[src/rtl/stack_sequencer.sv]
// Stack sequencer: turns push/pop/peek requests into single-port RAM cycles.
// Stack grows downward from BASE; sp always points at the next free slot.
module stack_sequencer #(
  parameter logic [7:0] BASE  = 8'hFF,
  parameter int         DEPTH = 16
) (
  input  logic       clk,
  input  logic       rst,
  input  logic [1:0] op,
  input  logic       req_valid,
  output logic       req_ready,
  input  logic [7:0] r0,
  output logic [7:0] mem_addr,
  output logic [7:0] mem_wdata,
  output logic       mem_we,
  input  logic [7:0] mem_rdata,
  output logic [7:0] rdata,
  output logic       rdata_valid,
  output logic [7:0] sp,
  output logic       empty,
  output logic       full,
  output logic       err,
  input  logic       err_clr
);

  localparam logic [7:0] DEPTH_C = 8'(DEPTH);

  typedef enum logic [1:0] {
    IDLE,
    WRITE,
    RD_ADDR,
    RD_DATA
  } state_t;

  typedef struct packed {
    logic       pop;
    logic [7:0] data;
  } req_t;

  state_t     state;
  state_t     state_n;
  logic [7:0] count;
  req_t       held;

  logic accept;
  logic is_push;
  logic is_read;
  logic push_err;
  logic read_err;
  logic err_set;

  assign sp    = BASE - count;
  assign empty = (count == 8'd0);
  assign full  = (count == DEPTH_C);

  assign accept  = (state == IDLE) && req_valid
                 && (op != 2'b00);
  assign is_push = (op == 2'b01);
  assign is_read = op[1];

  // Overflow/underflow consume the request without leaving IDLE.
  assign push_err = accept && is_push && full;
  assign read_err = accept && is_read && empty;
  assign err_set  = push_err || read_err;

  always_comb begin
    state_n   = state;
    req_ready = 1'b0;
    mem_we    = 1'b0;
    mem_addr  = sp;
    mem_wdata = held.data;
    unique case (state)
      IDLE: begin
        req_ready = 1'b1;
        unique case (1'b1)
          accept && is_push && !full:
            state_n = WRITE;
          accept && is_read && !empty:
            state_n = RD_ADDR;
          default:
            state_n = IDLE;
        endcase
      end
      WRITE: begin
        mem_we  = 1'b1;
        state_n = IDLE;
      end
      RD_ADDR: begin
        mem_addr = sp + 8'd1;
        state_n  = RD_DATA;
      end
      RD_DATA: begin
        mem_addr = sp + 8'd1;
        state_n  = IDLE;
      end
      default: state_n = IDLE;
    endcase
  end

  always_ff @(posedge clk or posedge rst) begin
    if (rst) begin
      state       <= IDLE;
      count       <= 8'd0;
      held        <= '0;
      rdata       <= 8'h00;
      rdata_valid <= 1'b0;
      err         <= 1'b0;
    end else begin
      state       <= state_n;
      rdata_valid <= 1'b0;
      err         <= err_set | (err & ~err_clr);
      if (accept) begin
        held.pop  <= ~op[0];
        held.data <= r0;
      end
      if (state == WRITE) begin
        count <= count + 8'd1;
      end
      if (state == RD_DATA) begin
        rdata       <= mem_rdata;
        rdata_valid <= 1'b1;
        if (held.pop) begin
          count <= count - 8'd1;
        end
      end
    end
  end

endmodule
[config.mk]
export PLATFORM = ihp-sg13g2
export DESIGN_NAME = stack_sequencer
export DESIGN_NICKNAME = d
export VERILOG_FILES = /design/src/rtl/stack_sequencer.sv
export SDC_FILE = /design/constraint.sdc
export NUM_CORES = 1
export LEC_CHECK = 0
export ABC_AREA = 1
export BUFFER_PORTS_ARGS = -buffer_cell sg13g2_buf_2
export CELL_PAD_IN_SITES_DETAIL_PLACEMENT = 1
export CELL_PAD_IN_SITES_GLOBAL_PLACEMENT = 1
export CORE_MARGIN = 20
export CORE_UTILIZATION = 41
export DETAILED_ROUTE_END_ITERATION = 16
export GPL_TIMING_DRIVEN = 0
export PLACE_DENSITY = 0.95
export SYNTH_ARGS = -nofsm -noshare
export SYNTH_HDL_FRONTEND = slang
export SYNTH_SLANG_ARGS = --single-unit
[constraint.sdc]
create_clock -name clk -period 2.96 [get_ports clk]
set_input_delay 0.148 -clock clk [delete_from_list [all_inputs] [get_ports clk]]
set_output_delay 0.148 -clock clk [all_outputs]
set_load 0.01 [all_outputs]
* Yosys cells after proc, flatten, opt, wreduce, memory -nomap -nowiden *
Cells that the tools add are included.

storage, ports and cells
  flip-flop bits (word level) = 29
  latch bits = 0
  RAM bits = 0
  memory bits (read-only) = 0
  input bits = 22
  logic and storage cells = 45
  memories kept = 0

cells by class
  add/subtract/negate cells = 4
  multiply operators = 0
  divide/modulo/power cells = 0
  $lt $le $gt $ge = 0
  eq/ne operators = 5
  shift-type cells = 0
  multiplexer cells = 9
  bitwise logic cells = 4
  reduce and logical (&&, ||, !) cells = 16

operators with widths
  kind                                                                 count
  8-bit 2-to-1 mux                                                     4
  8-bit by 1-bit adder with 8-bit output (second input constant)       2
  8-bit by 5-bit == test with 1-bit output (second input constant)     1
  1-bit logical AND                                                    8
  8-bit zero test                                                      1
  8-bit by 1-bit subtractor with 8-bit output (second input constant)  1
  8-bit subtractor (first input constant)                              1
  2-bit one-hot mux with 3 select lines                                1
  2-bit by 1-bit == test with 1-bit output (second input constant)     2
  2-bit == test (second input constant)                                2
  2-bit one-hot mux with 2 select lines                                1
  2-bit OR reduction                                                   2
  1-bit 2-to-1 mux                                                     3
  1-bit zero test                                                      2
  2-bit zero test                                                      1
  1-bit NOT                                                            2
  2-bit nonzero test                                                   1
  1-bit bitwise AND                                                    1
  1-bit logical OR                                                     1
  1-bit OR                                                             1

* Depth between registers and ports, before layout *
Gate-level depths: netlist (run 1).

  depth in word-level cells = 7
  gate-level depth with buffers = 7
  depth with buffers taken out = 7

* Worst setup path after synthesis (run 1) *
OpenSTA, ideal clock, no wires.

  path kind = reg-to-output
  start point = register count[0]
  end point = output mem_addr[6]
  data arrival time = 0.861 ns
  slack = 1.951 ns
  stages on the path, launching flop included = 7
  path buffers = 0
  path through = dfrbpq_1 nor2_2 nand3_1 nor2_2 nand2_2 xnor2_1 a21oi_1

between the ends
  word-level cells in the longest chain between the ends = 3

RTL lines
  element                                 RTL line  source
  start, declared                         42        logic [7:0] count;
  start signal, assigned                  117       count <= count + 8'd1;
  start signal, assigned                  123       count <= count - 8'd1;
  8-bit subtractor *                      52        assign sp = BASE - count;
  8-bit by 1-bit adder with 8-bit output  89, 93
  8-bit 2-to-1 mux *                      n/a
  end, declared                           13        output logic [7:0] mem_addr,

Mark *: on every way between the ends. The rest lies on a longest branch, timed or not.

* Worst setup path in the final report (run 1) *
  start point = register count[0]
  end point = output mem_addr[7]

The elaborated chain is that of the path after synthesis.

==> flow_summary.yaml, run 1 <==
timing:
  finalSetupTns_ns: 0
  fanout_violations: 0
  rsz0062_at_grt: "no"
  setup_ws_ns: 1.519
  worst_clock_skew_ns: 0.005283
  worst_pin_slew_ns: 0.2947
  hold_violations: 0
  drv_slew: 0
  slew_headroom: 0.8825
  timing.fmax_ghz: 0.6940
  fin_crit_ns: 1.441
  period_share: 0.4868
  setup_viol: 0
global_routing:
  grt_max_degree: 9
  grt-ovfl-total: 0
  grt_pass1_wl_um: 9115
  grt.total_usage: 0.06191
  antenna_found_initial: 0
  grt_pass1_vias: 1306
clocking:
  cts_resized: 0
  numCtsBuffers: 9
  clockRootBuffer: "buf_4"
  cts_hold_buf: 0
  cts.htree.levels: 3
  postCtsSetupBuffers: 0
  cts_sinks: 29
  clockBufferDepth: 2
  cts_tree: "done"
  clock_latency_ns: 0.22
  clk_pin_slew_ns: 0.04
drt:
  wl_metal3_um: 2451
  drt-metal2-wl_um: 3452
  wl_um: 6075
  drc: 0
  vias_per_cell: 5.260
  drtAntennaViolNets: 0
  vias: 1215
  firstDrtPassIters: 4
  route.metal4.wl_um: 172
  wire_per_inst_um: 26.30
  drt_first_iter_violations: 55
logic_synthesis:
  syn_avg_cell_area_um2: 17.27
  synth_cell_types: 23
  synth_area_leaders: "dfrbpq_1, mux2_1, xnor2_1"
  ys_seq_area_frac: 0.5411
  yosysTopAreaCellShare: 0.5411
  synth_top_area_cell: "dfrbpq_1"
  syn_nets: 174
  syn_inst: 152
  synth_area_mm2: 0.002625
  ys_seq_elements: 29
  yosys_warnings: 1
power_and_ir_drop:
  ir_worst_vdd_mv: 2.702
  power_density_mw_per_mm2: 506.2
  p_leak_nw: 159.2
setup_path:
  worst-endpoint-arrival_ns: 1.29
  cp-start-kind: "register"
  critPathKind: "reg -> out"
  r2r_cells: 7
  path_cells: "nor2_2 > nand3_1 > nor2_2 > nand2_2 > nor2_1 > xnor2_1 > buf_2"
  worst_path_max_delay_cell: "dfrbpq_1"
  regToRegSetupSlack_ns: 1.73
  crit_fanout: 5
  critPathMaxStageDelay_ns: 0.23
  required_ns: 2.81
  crit_top_cell: "nor2_2"
  critPathCaptureType: "output pin"
finish:
  nFillCells: 430
  drive_above_1_share: 0.3377
  fin_nets: 252
  area_growth_pct: 28.20
  diodes: 0
  stdcell_area_mm2: 0.003366
  final_core_util: 0.5587
die:
  dieWidth_um: 120.0
  dieArea_mm2: 0.01440
  core_area_mm2: 0.006024
  tap_cells: 0
  num_io_pins: 60
  die_h_um: 120.0
  initial_core_util: 0.4358
  fp-row-count: 20
placement:
  dpl.hpwl_um: 4803
  place_ws_ns: 1.740
  portBuffers: 59
  place_area_mm2: 0.003219
  place.gp.congestion: 0.4932
outcome:
  outcome: "finished clean"
job:
  maxCapViolations: 0
worst_hold_path:
  holdPathStages: 2
  hp-class: "in -> reg"
-- cells in the mapped netlist --
library cell / count
inv_2: 1
buf_4: 1
xnor2_1: 11
mux2_1: 16
nand4_1: 1
o21ai_1: 7
nor4_1: 1
nor3_1: 2
nand2b_1: 1
buf_1: 9
nor2_1: 12
nor2_2: 4
and2_1: 1
a21oi_1: 5
buf_2: 1
inv_1: 19
dfrbpq_1: 29
nor2b_1: 1
a22oi_1: 2
nand2_2: 2
nand2_1: 18
inv_4: 1
nand3_1: 7
-- sequential cells by signal, indices dropped and copies added, names as in the netlist --
| register | cells |
|---|---|
| rdata | 8 |
| count | 8 |
| mem_wdata | 8 |
| err | 1 |
| state | 2 |
| rdata_valid | 1 |
| held | 1 |
-- stage by stage --
step                std cells  power (mW)  hold WS, ns
global placement          211       1.480       0.2819
detailed placement        219       1.507       0.3003
floorplan                 152       1.220       0.2295
CTS                       231       1.729      0.07176
finish                    231       1.704      0.08480
global route              231       1.807      0.07645
-- placed cells by master (no fill, tap or decap) --
cell and instances:
nand2b_1 1, nand2_1 18, inv_1 22, and2_1 1, inv_2 1, nor3_1 2
xnor2_1 11, nand3_1 7, nand4_1 1, nor2_2 4, a22oi_1 2, nor4_1 1
o21ai_1 7, dfrbpq_1 29, nor2_1 12, buf_4 10, a21oi_1 5, nor2b_1 1
inv_4 1, mux2_1 16, buf_2 60, buf_1 17, nand2_2 2
-- path summary, 6_finish.rpt --
check                                     from                   end
max in group asynchronous                  rst  rdata[2]$_DFFE_PP0P_
setup / recovery            count[0]$_DFF_PP0_           mem_addr[7]
hold / removal                           op[0]   held[8]$_DFFE_PP0P_
hold reg to reg            held[8]$_DFFE_PP0P_   held[8]$_DFFE_PP0P_
min in group asynchronous                  rst  rdata[6]$_DFFE_PP0P_
setup reg to reg            state[1]$_DFF_PP0_    count[4]$_DFF_PP0_
-- area by class of cell --
class,count,area [µm²],area share
flip-flops and latches,29,1421,0.4221
repair buffers,67,593.3,0.1763
plain buffers,11,88.91,0.02642
inverters,21,121.6,0.03612
clock inverters,3,16.33,0.004852
multi-input cells,91,994.3,0.2954
clock buffers,9,130.6,0.03881
-- where the power goes --
part	internal, mW	switching [mW]
clock network	0.114	0.0988
registers	0.780	0.0826
logic	0.313	0.315
total	1.21	0.497
-- layer usage --
| layer | vias up | track usage | share of wire |
|---|---|---|---|
| Metal4 | 0 | 0.002354 | 0.028 |
| Metal5 | - | 0 | 0 |
| Metal2 | 526 | 0.1621 | 0.57 |
| Metal1 | 663 | - | - |
| Metal3 | 26 | 0.09251 | 0.40 |
-- critical path: cells and delay by family (launching register included) --
kind | cells | cell delay [ns]
xor+xnor | 1 | 0.10
simple gates | 5 | 0.63
buf+inv | 1 | 0.10
flops | 1 | 0.23
-- cells by family after synthesis --
kind of cell / Yosys count / share of synthesized area
flops: 29 / 0.5411
simple gates: 50 / 0.1576
buf+inv: 32 / 0.08017
xor+xnor: 11 / 0.06082
compound gates: 14 / 0.04973
mux: 16 / 0.1106
(Power assumes the default switching activity.)
==> inputs of run 2 (changes only) <==
- ABC_AREA: 1 -> 0
- CORE_UTILIZATION: 41 -> 39
- PLACE_DENSITY: 0.95 -> 0.91
- clock period: 2.96 -> 1.4 ns (I/O delays scaled with it)
==> flow_summary.yaml, run 2 <==
logic_synthesis:
  yosysTopAreaCellShare: 0.5400
  syn_nets: 162
  syn_avg_cell_area_um2: 18.79
  synth_most_common_cell: "dfrbpq_1"
  syn_inst: 140
  ys_seq_area_frac: 0.5400
  synth_top_area_cell: "dfrbpq_1"
  synth_ff_type: "dfrbpq_1"
  synth.top_cells.by_count: "dfrbpq_1, mux2_1, nor2_1"
  yosys_warnings: 1
  ys_seq_elements: 29
  synth_area_mm2: 0.002631
  synth_cell_types: 23
  synth_area_leaders: "dfrbpq_1, mux2_1, xnor2_1"
timing:
  setup_viol: 0
  period_share: 0.9355
  worst_clock_skew_ns: 0.004915
  finalSetupTns_ns: 0
  slew_headroom: 0.8940
  fin_crit_ns: 1.310
  hold_violations: 0
  worst_pin_slew_ns: 0.2657
  setup_ws_ns: 0.09025
  drv_slew: 0
  fanout_violations: 0
  timing.fmax_ghz: 0.7635
drt:
  drt-metal2-wl_um: 3670
  wire_per_inst_um: 27.23
  wl_um: 6235
  vias_per_cell: 5.336
  drt_first_iter_violations: 53
  wl_metal3_um: 2514
  firstDrtPassIters: 4
  route.metal4.wl_um: 49
  drtAntennaViolNets: 0
  drc: 0
  vias: 1222
placement:
  place_ws_ns: 0.1346
  portBuffers: 59
  place_inst: 207
  place.gp.congestion: 0.5308
  dpl.hpwl_um: 4956
finish:
  drive_above_1_share: 0.3450
  layout_commonest_cell: "buf_2"
  nFillCells: 451
  area_growth_pct: 31.79
  fin_nets: 250
  layout_common_cells: "buf_2, dfrbpq_1, buf_1"
  stdcell_count: 229
  diodes: 0
clocking:
  cts_tree: "done"
  cts_sinks: 29
  clock_latency_ns: 0.21
  clk_pin_slew_ns: 0.03
  clockBufferDepth: 2
  numCtsBuffers: 9
  clockRootBuffer: "buf_4"
  cts.htree.levels: 3
global_routing:
  grt_pass1_vias: 1307
  grt-ovfl-total: 0
  antenna_found_initial: 0
  grt_max_degree: 9
  grt.total_usage: 0.05860
  grt_pass1_wl_um: 9158
setup_path:
  cp-start-kind: "register"
  regToRegSetupSlack_ns: 0.12
  critPathMaxStageDelay_ns: 0.23
  crit_fanout: 4
  critPathKind: "reg -> out"
  worst_path_max_delay_cell: "nor4_2"
  path_cells: "nor4_2 > nand3_1 > buf_4 > nor3_2 > xnor2_1 > buf_2"
  worst-endpoint-arrival_ns: 1.24
  required_ns: 1.33
  critPathCaptureType: "output pin"
job:
  maxCapViolations: 0
power_and_ir_drop:
  p_leak_nw: 184.5
  power_density_mw_per_mm2: 1068
  ir_worst_vdd_mv: 5.940
die:
  tap_cells: 0
  dieWidth_um: 122.1
  core_area_mm2: 0.006477
  die_h_um: 122.1
  fp-row-count: 21
  initial_core_util: 0.4062
  dieArea_mm2: 0.01492
  num_io_pins: 60
outcome:
  outcome: "finished clean"
worst_hold_path:
  hp-class: "in -> reg"
-- run 2: cell types whose count changed in the layout (fill, tap and decap cells not counted), moves of 4 or more --
cell / previous run / this run
buf_1: 17 / 24
nor2_2: 4 / 0
inv_1: 22 / 14
nand2_1: 18 / 3
dfrbpq_2: 0 / 4
dfrbpq_1: 29 / 25
-- run 2: power breakdown --
| group | switching [mW] | internal [mW] |
|---|---|---|
| Sequential | 0.198 | 1.68 |
| Combinational | 0.688 | 0.708 |
| Clock | 0.193 | 0.241 |
| Total | 1.08 | 2.62 |
-- run 2: kinds of logic after synthesis --
kind of cell	count (synthesis)	share of synthesized area
and+or+nand+nor	44	0.1559
DFF	29	0.5400
buffers and inverters	22	0.05931
muxes	18	0.1241
AOI/OAI and AO/OA	14	0.04895
xor gates and xnor gates	13	0.07173
-- run 2: final timing paths --
kind | start | to | cells after the start
hold reg to reg | state[0]$_DFF_PP0_ | state[1]$_DFF_PP0_ | 2
setup reg to reg | state[0]$_DFF_PP0_ | count[4]$_DFF_PP0_ | 8
hold / removal | mem_rdata[1] | rdata[1]$_DFFE_PP0P_ | 2
setup / recovery | count[3]$_DFF_PP0_ | mem_addr[7] | 6
min in group asynchronous | rst | count[6]$_DFF_PP0_ | 3
max in group asynchronous | rst | rdata[0]$_DFFE_PP0P_ | 5
-- run 2: stage by stage --
| stage | power (mW) | utilization | area, µm² | hold WS (ns) |
|---|---|---|---|---|
| finish | 3.703 | 0.5353 | 3467 | 0.04788 |
| global route | 3.930 | 0.5353 | 3467 | 0.02617 |
| CTS | 3.697 | 0.5238 | 3393 | 0.009491 |
| detailed placement | 3.246 | 0.4978 | 3224 | 0.2519 |
| global placement | 3.166 | 0.4888 | 3166 | 0.2317 |
| floorplan | 2.602 | - | 2631 | 0.1517 |
-- run 2: repair_timing --
action / CTS / global route
hold endpoints to repair: 0 / 1
gates resized for setup: 0 / 4
setup endpoints to repair: 1 / 5
hold buffers: 0 / 1
pin swaps: 1 / 3
setup buffers: 2 / 7
-- run 2: worst max-delay path, delay by kind of cell (launching register included) --
family                    cells  cell delay [ns]
and+or+nand+nor               3             0.48
buffers and inverters         2             0.23
xor gates and xnor gates      1             0.12
DFF                           1             0.20
-- run 2: cell type report --
class,instances,area [µm²],share of cell area
flip-flops and latches,29,1428,0.4118
inverters,11,59.88,0.01727
repair buffers,77,682.2,0.1968
clock buffers,9,130.6,0.03768
plain buffers,11,96.16,0.02773
multi-input cells,89,1054,0.3040
clock inverters,3,16.33,0.004710
-- run 2: layer usage --
metal | GRT usage | share of wire
Metal2 | 0.1557 | 0.59
Metal3 | 0.08713 | 0.40
Metal4 | 0 | 0.0079
Metal5 | 0 | 0
==> inputs of run 3 (changes only) <==
- RECOVER_POWER: unset -> 25
==> flow_summary.yaml, run 3 (synthesis gave the netlist of run 2 again) <==
setup_path:
  r2r_start: "state[0]$_DFF_PP0_"
  r2r_cells: 8
  worst_path_max_delay_cell: "nor4_2"
  cp-start-kind: "register"
  required_ns: 1.33
  cp_top_family: "simple AND/OR/NAND/NOR gates"
  path_buf_inv: 2
  crit_fanout: 4
  critPathKind: "reg -> out"
  regToRegSetupSlack_ns: 0.12
  crit_start: "count[3]$_DFF_PP0_"
  critPathCaptureType: "output pin"
  critPathMaxStageDelay_ns: 0.22
  rr_endpoint: "count[4]$_DFF_PP0_"
  path_cells: "nor4_2 > nand3_1 > buf_4 > nor3_2 > xnor2_1 > buf_2"
  cp-endpoint: "mem_addr[7]"
  worst-endpoint-arrival_ns: 1.22
  path_depth: 6
placement:
  place.gp.congestion: 0.5308
  dpl.hpwl_um: 4956
  place_inst: 207
  portBuffers: 59
drt:
  drt_first_iter_violations: 47
  vias_per_cell: 5.402
  firstDrtPassIters: 4
  top_layer: "Metal4"
  drc: 0
  wl_um: 6257
  drt-metal2-wl_um: 3648
  wire_per_inst_um: 27.32
  route.metal4.wl_um: 84
  wl_metal3_um: 2524
  vias: 1237
  drtAntennaViolNets: 0
finish:
  diodes: 0
  fin_nets: 250
  layout_commonest_cell: "buf_2"
  nFillCells: 450
  drive_above_1_share: 0.3362
  stdcell_count: 229
  final_core_util: 0.5347
  area_growth_pct: 31.66
  layout_common_cells: "buf_2, buf_1, dfrbpq_1"
global_routing:
  grt.total_usage: 0.05860
  grt-ovfl-total: 0
  antenna_found_initial: 0
  grt_max_degree: 9
  grt_pass1_wl_um: 9158
  grt_pass1_vias: 1307
outcome:
  outcome: "finished clean"
timing:
  slew_headroom: 0.9003
  fanout_violations: 0
  worst_clock_skew_ns: 0.004445
  holdWs_ns: 0.04852
  worst_pin_slew_ns: 0.2499
  setup_viol: 0
  timing.fmax_ghz: 0.7759
  fin_crit_ns: 1.289
  hold_violations: 0
  period_share: 0.9206
  drv_slew: 0
  finalSetupTns_ns: 0
clocking:
  clock_latency_ns: 0.21
  cts_tree: "done"
  clockBufferDepth: 2
  clk_pin_slew_ns: 0.03
  clockRootBuffer: "buf_4"
  numCtsBuffers: 9
  cts.htree.levels: 3
  cts_sinks: 29
power_and_ir_drop:
  ir_worst_vdd_mv: 5.948
  total_power_mw: 3.696
  power_density_mw_per_mm2: 1067
  p_leak_nw: 184.7
worst_hold_path:
  hp-start: "mem_rdata[1]"
  hp-class: "in -> reg"
die:
  dieArea_mm2: 0.01492
  die_h_um: 122.1
  fp-row-count: 21
  initial_core_util: 0.4062
  dieWidth_um: 122.1
  tap_cells: 0
  core_area_mm2: 0.006477
  num_io_pins: 60
job:
  maxCapViolations: 0
-- run 3: cell types whose count changed in the layout (fill, tap and decap cells not counted) --
cell,before,now
buf_1,24,26
buf_2,60,58
-- run 3: worst min-delay path by stage --
| stage | to | slack [ns] | cells after the start |
|---|---|---|---|
| finish | rdata[1]$_DFFE_PP0P_ | 0.05 | 2 |
| global route | rdata[6]$_DFFE_PP0P_ | 0.03 | 2 |
| CTS | held[8]$_DFFE_PP0P_ | 0.009 | 2 |
| detailed placement | held[8]$_DFFE_PP0P_ | 0.25 | 2 |
| global placement | held[8]$_DFFE_PP0P_ | 0.23 | 2 |
| floorplan | held[8]$_DFFE_PP0P_ | 0.15 | 1 |
-- run 3: layer usage --
metal / GRT usage / vias to the layer above
Metal1: - / 662
Metal2: 0.1557 / 561
Metal3: 0.08713 / 14
Metal4: 0 / 0
Metal5: 0 / -
-- run 3: what timing repair did --
item	in CTS	in global routing
setup endpoints to repair	1	5
setup buffers	2	7
hold buffers	0	1
gates cloned	0	0
hold endpoints to repair	0	1
resized for setup	0	4
pin swaps	1	3
-- run 3: layout make-up --
cell class                      count  area [µm²]  area share
Sequential cell                    29        1428      0.4123
Multi-Input combinational cell     89        1054      0.3043
Timing Repair Buffer               77       678.6      0.1959
Clock buffer                        9       130.6     0.03772
Buffer                             11       96.16     0.02776
Inverter                           11       59.88     0.01729
Clock inverter                      3       16.33    0.004715
-- run 3: power by group --
part | switching [mW] | internal [mW]
combinational | 0.686 | 0.706
clock | 0.191 | 0.241
sequential | 0.197 | 1.68
total | 1.07 | 2.62
-- run 3: per-stage QoR --
step / instance area, µm² / worst slack, ns
2_1_floorplan: 2631 / 0.4419
3_3_place_gp: 3166 / 0.2594
3_5_place_dp: 3224 / 0.1346
4_1_cts: 3393 / 0.07706
5_1_grt: 3464 / -0.003959
6_report: 3464 / 0.1112
-- run 3: worst register-to-register path, stage delays in order, from the launching register on --
cell and delay [ns]:
dfrbpq_1 0.17, buf_2 0.08, buf_1 0.17, and2_1 0.16
buf_4 0.11, buf_1 0.20, nand3_1 0.12, nand2b_1 0.06
xnor2_1 0.08
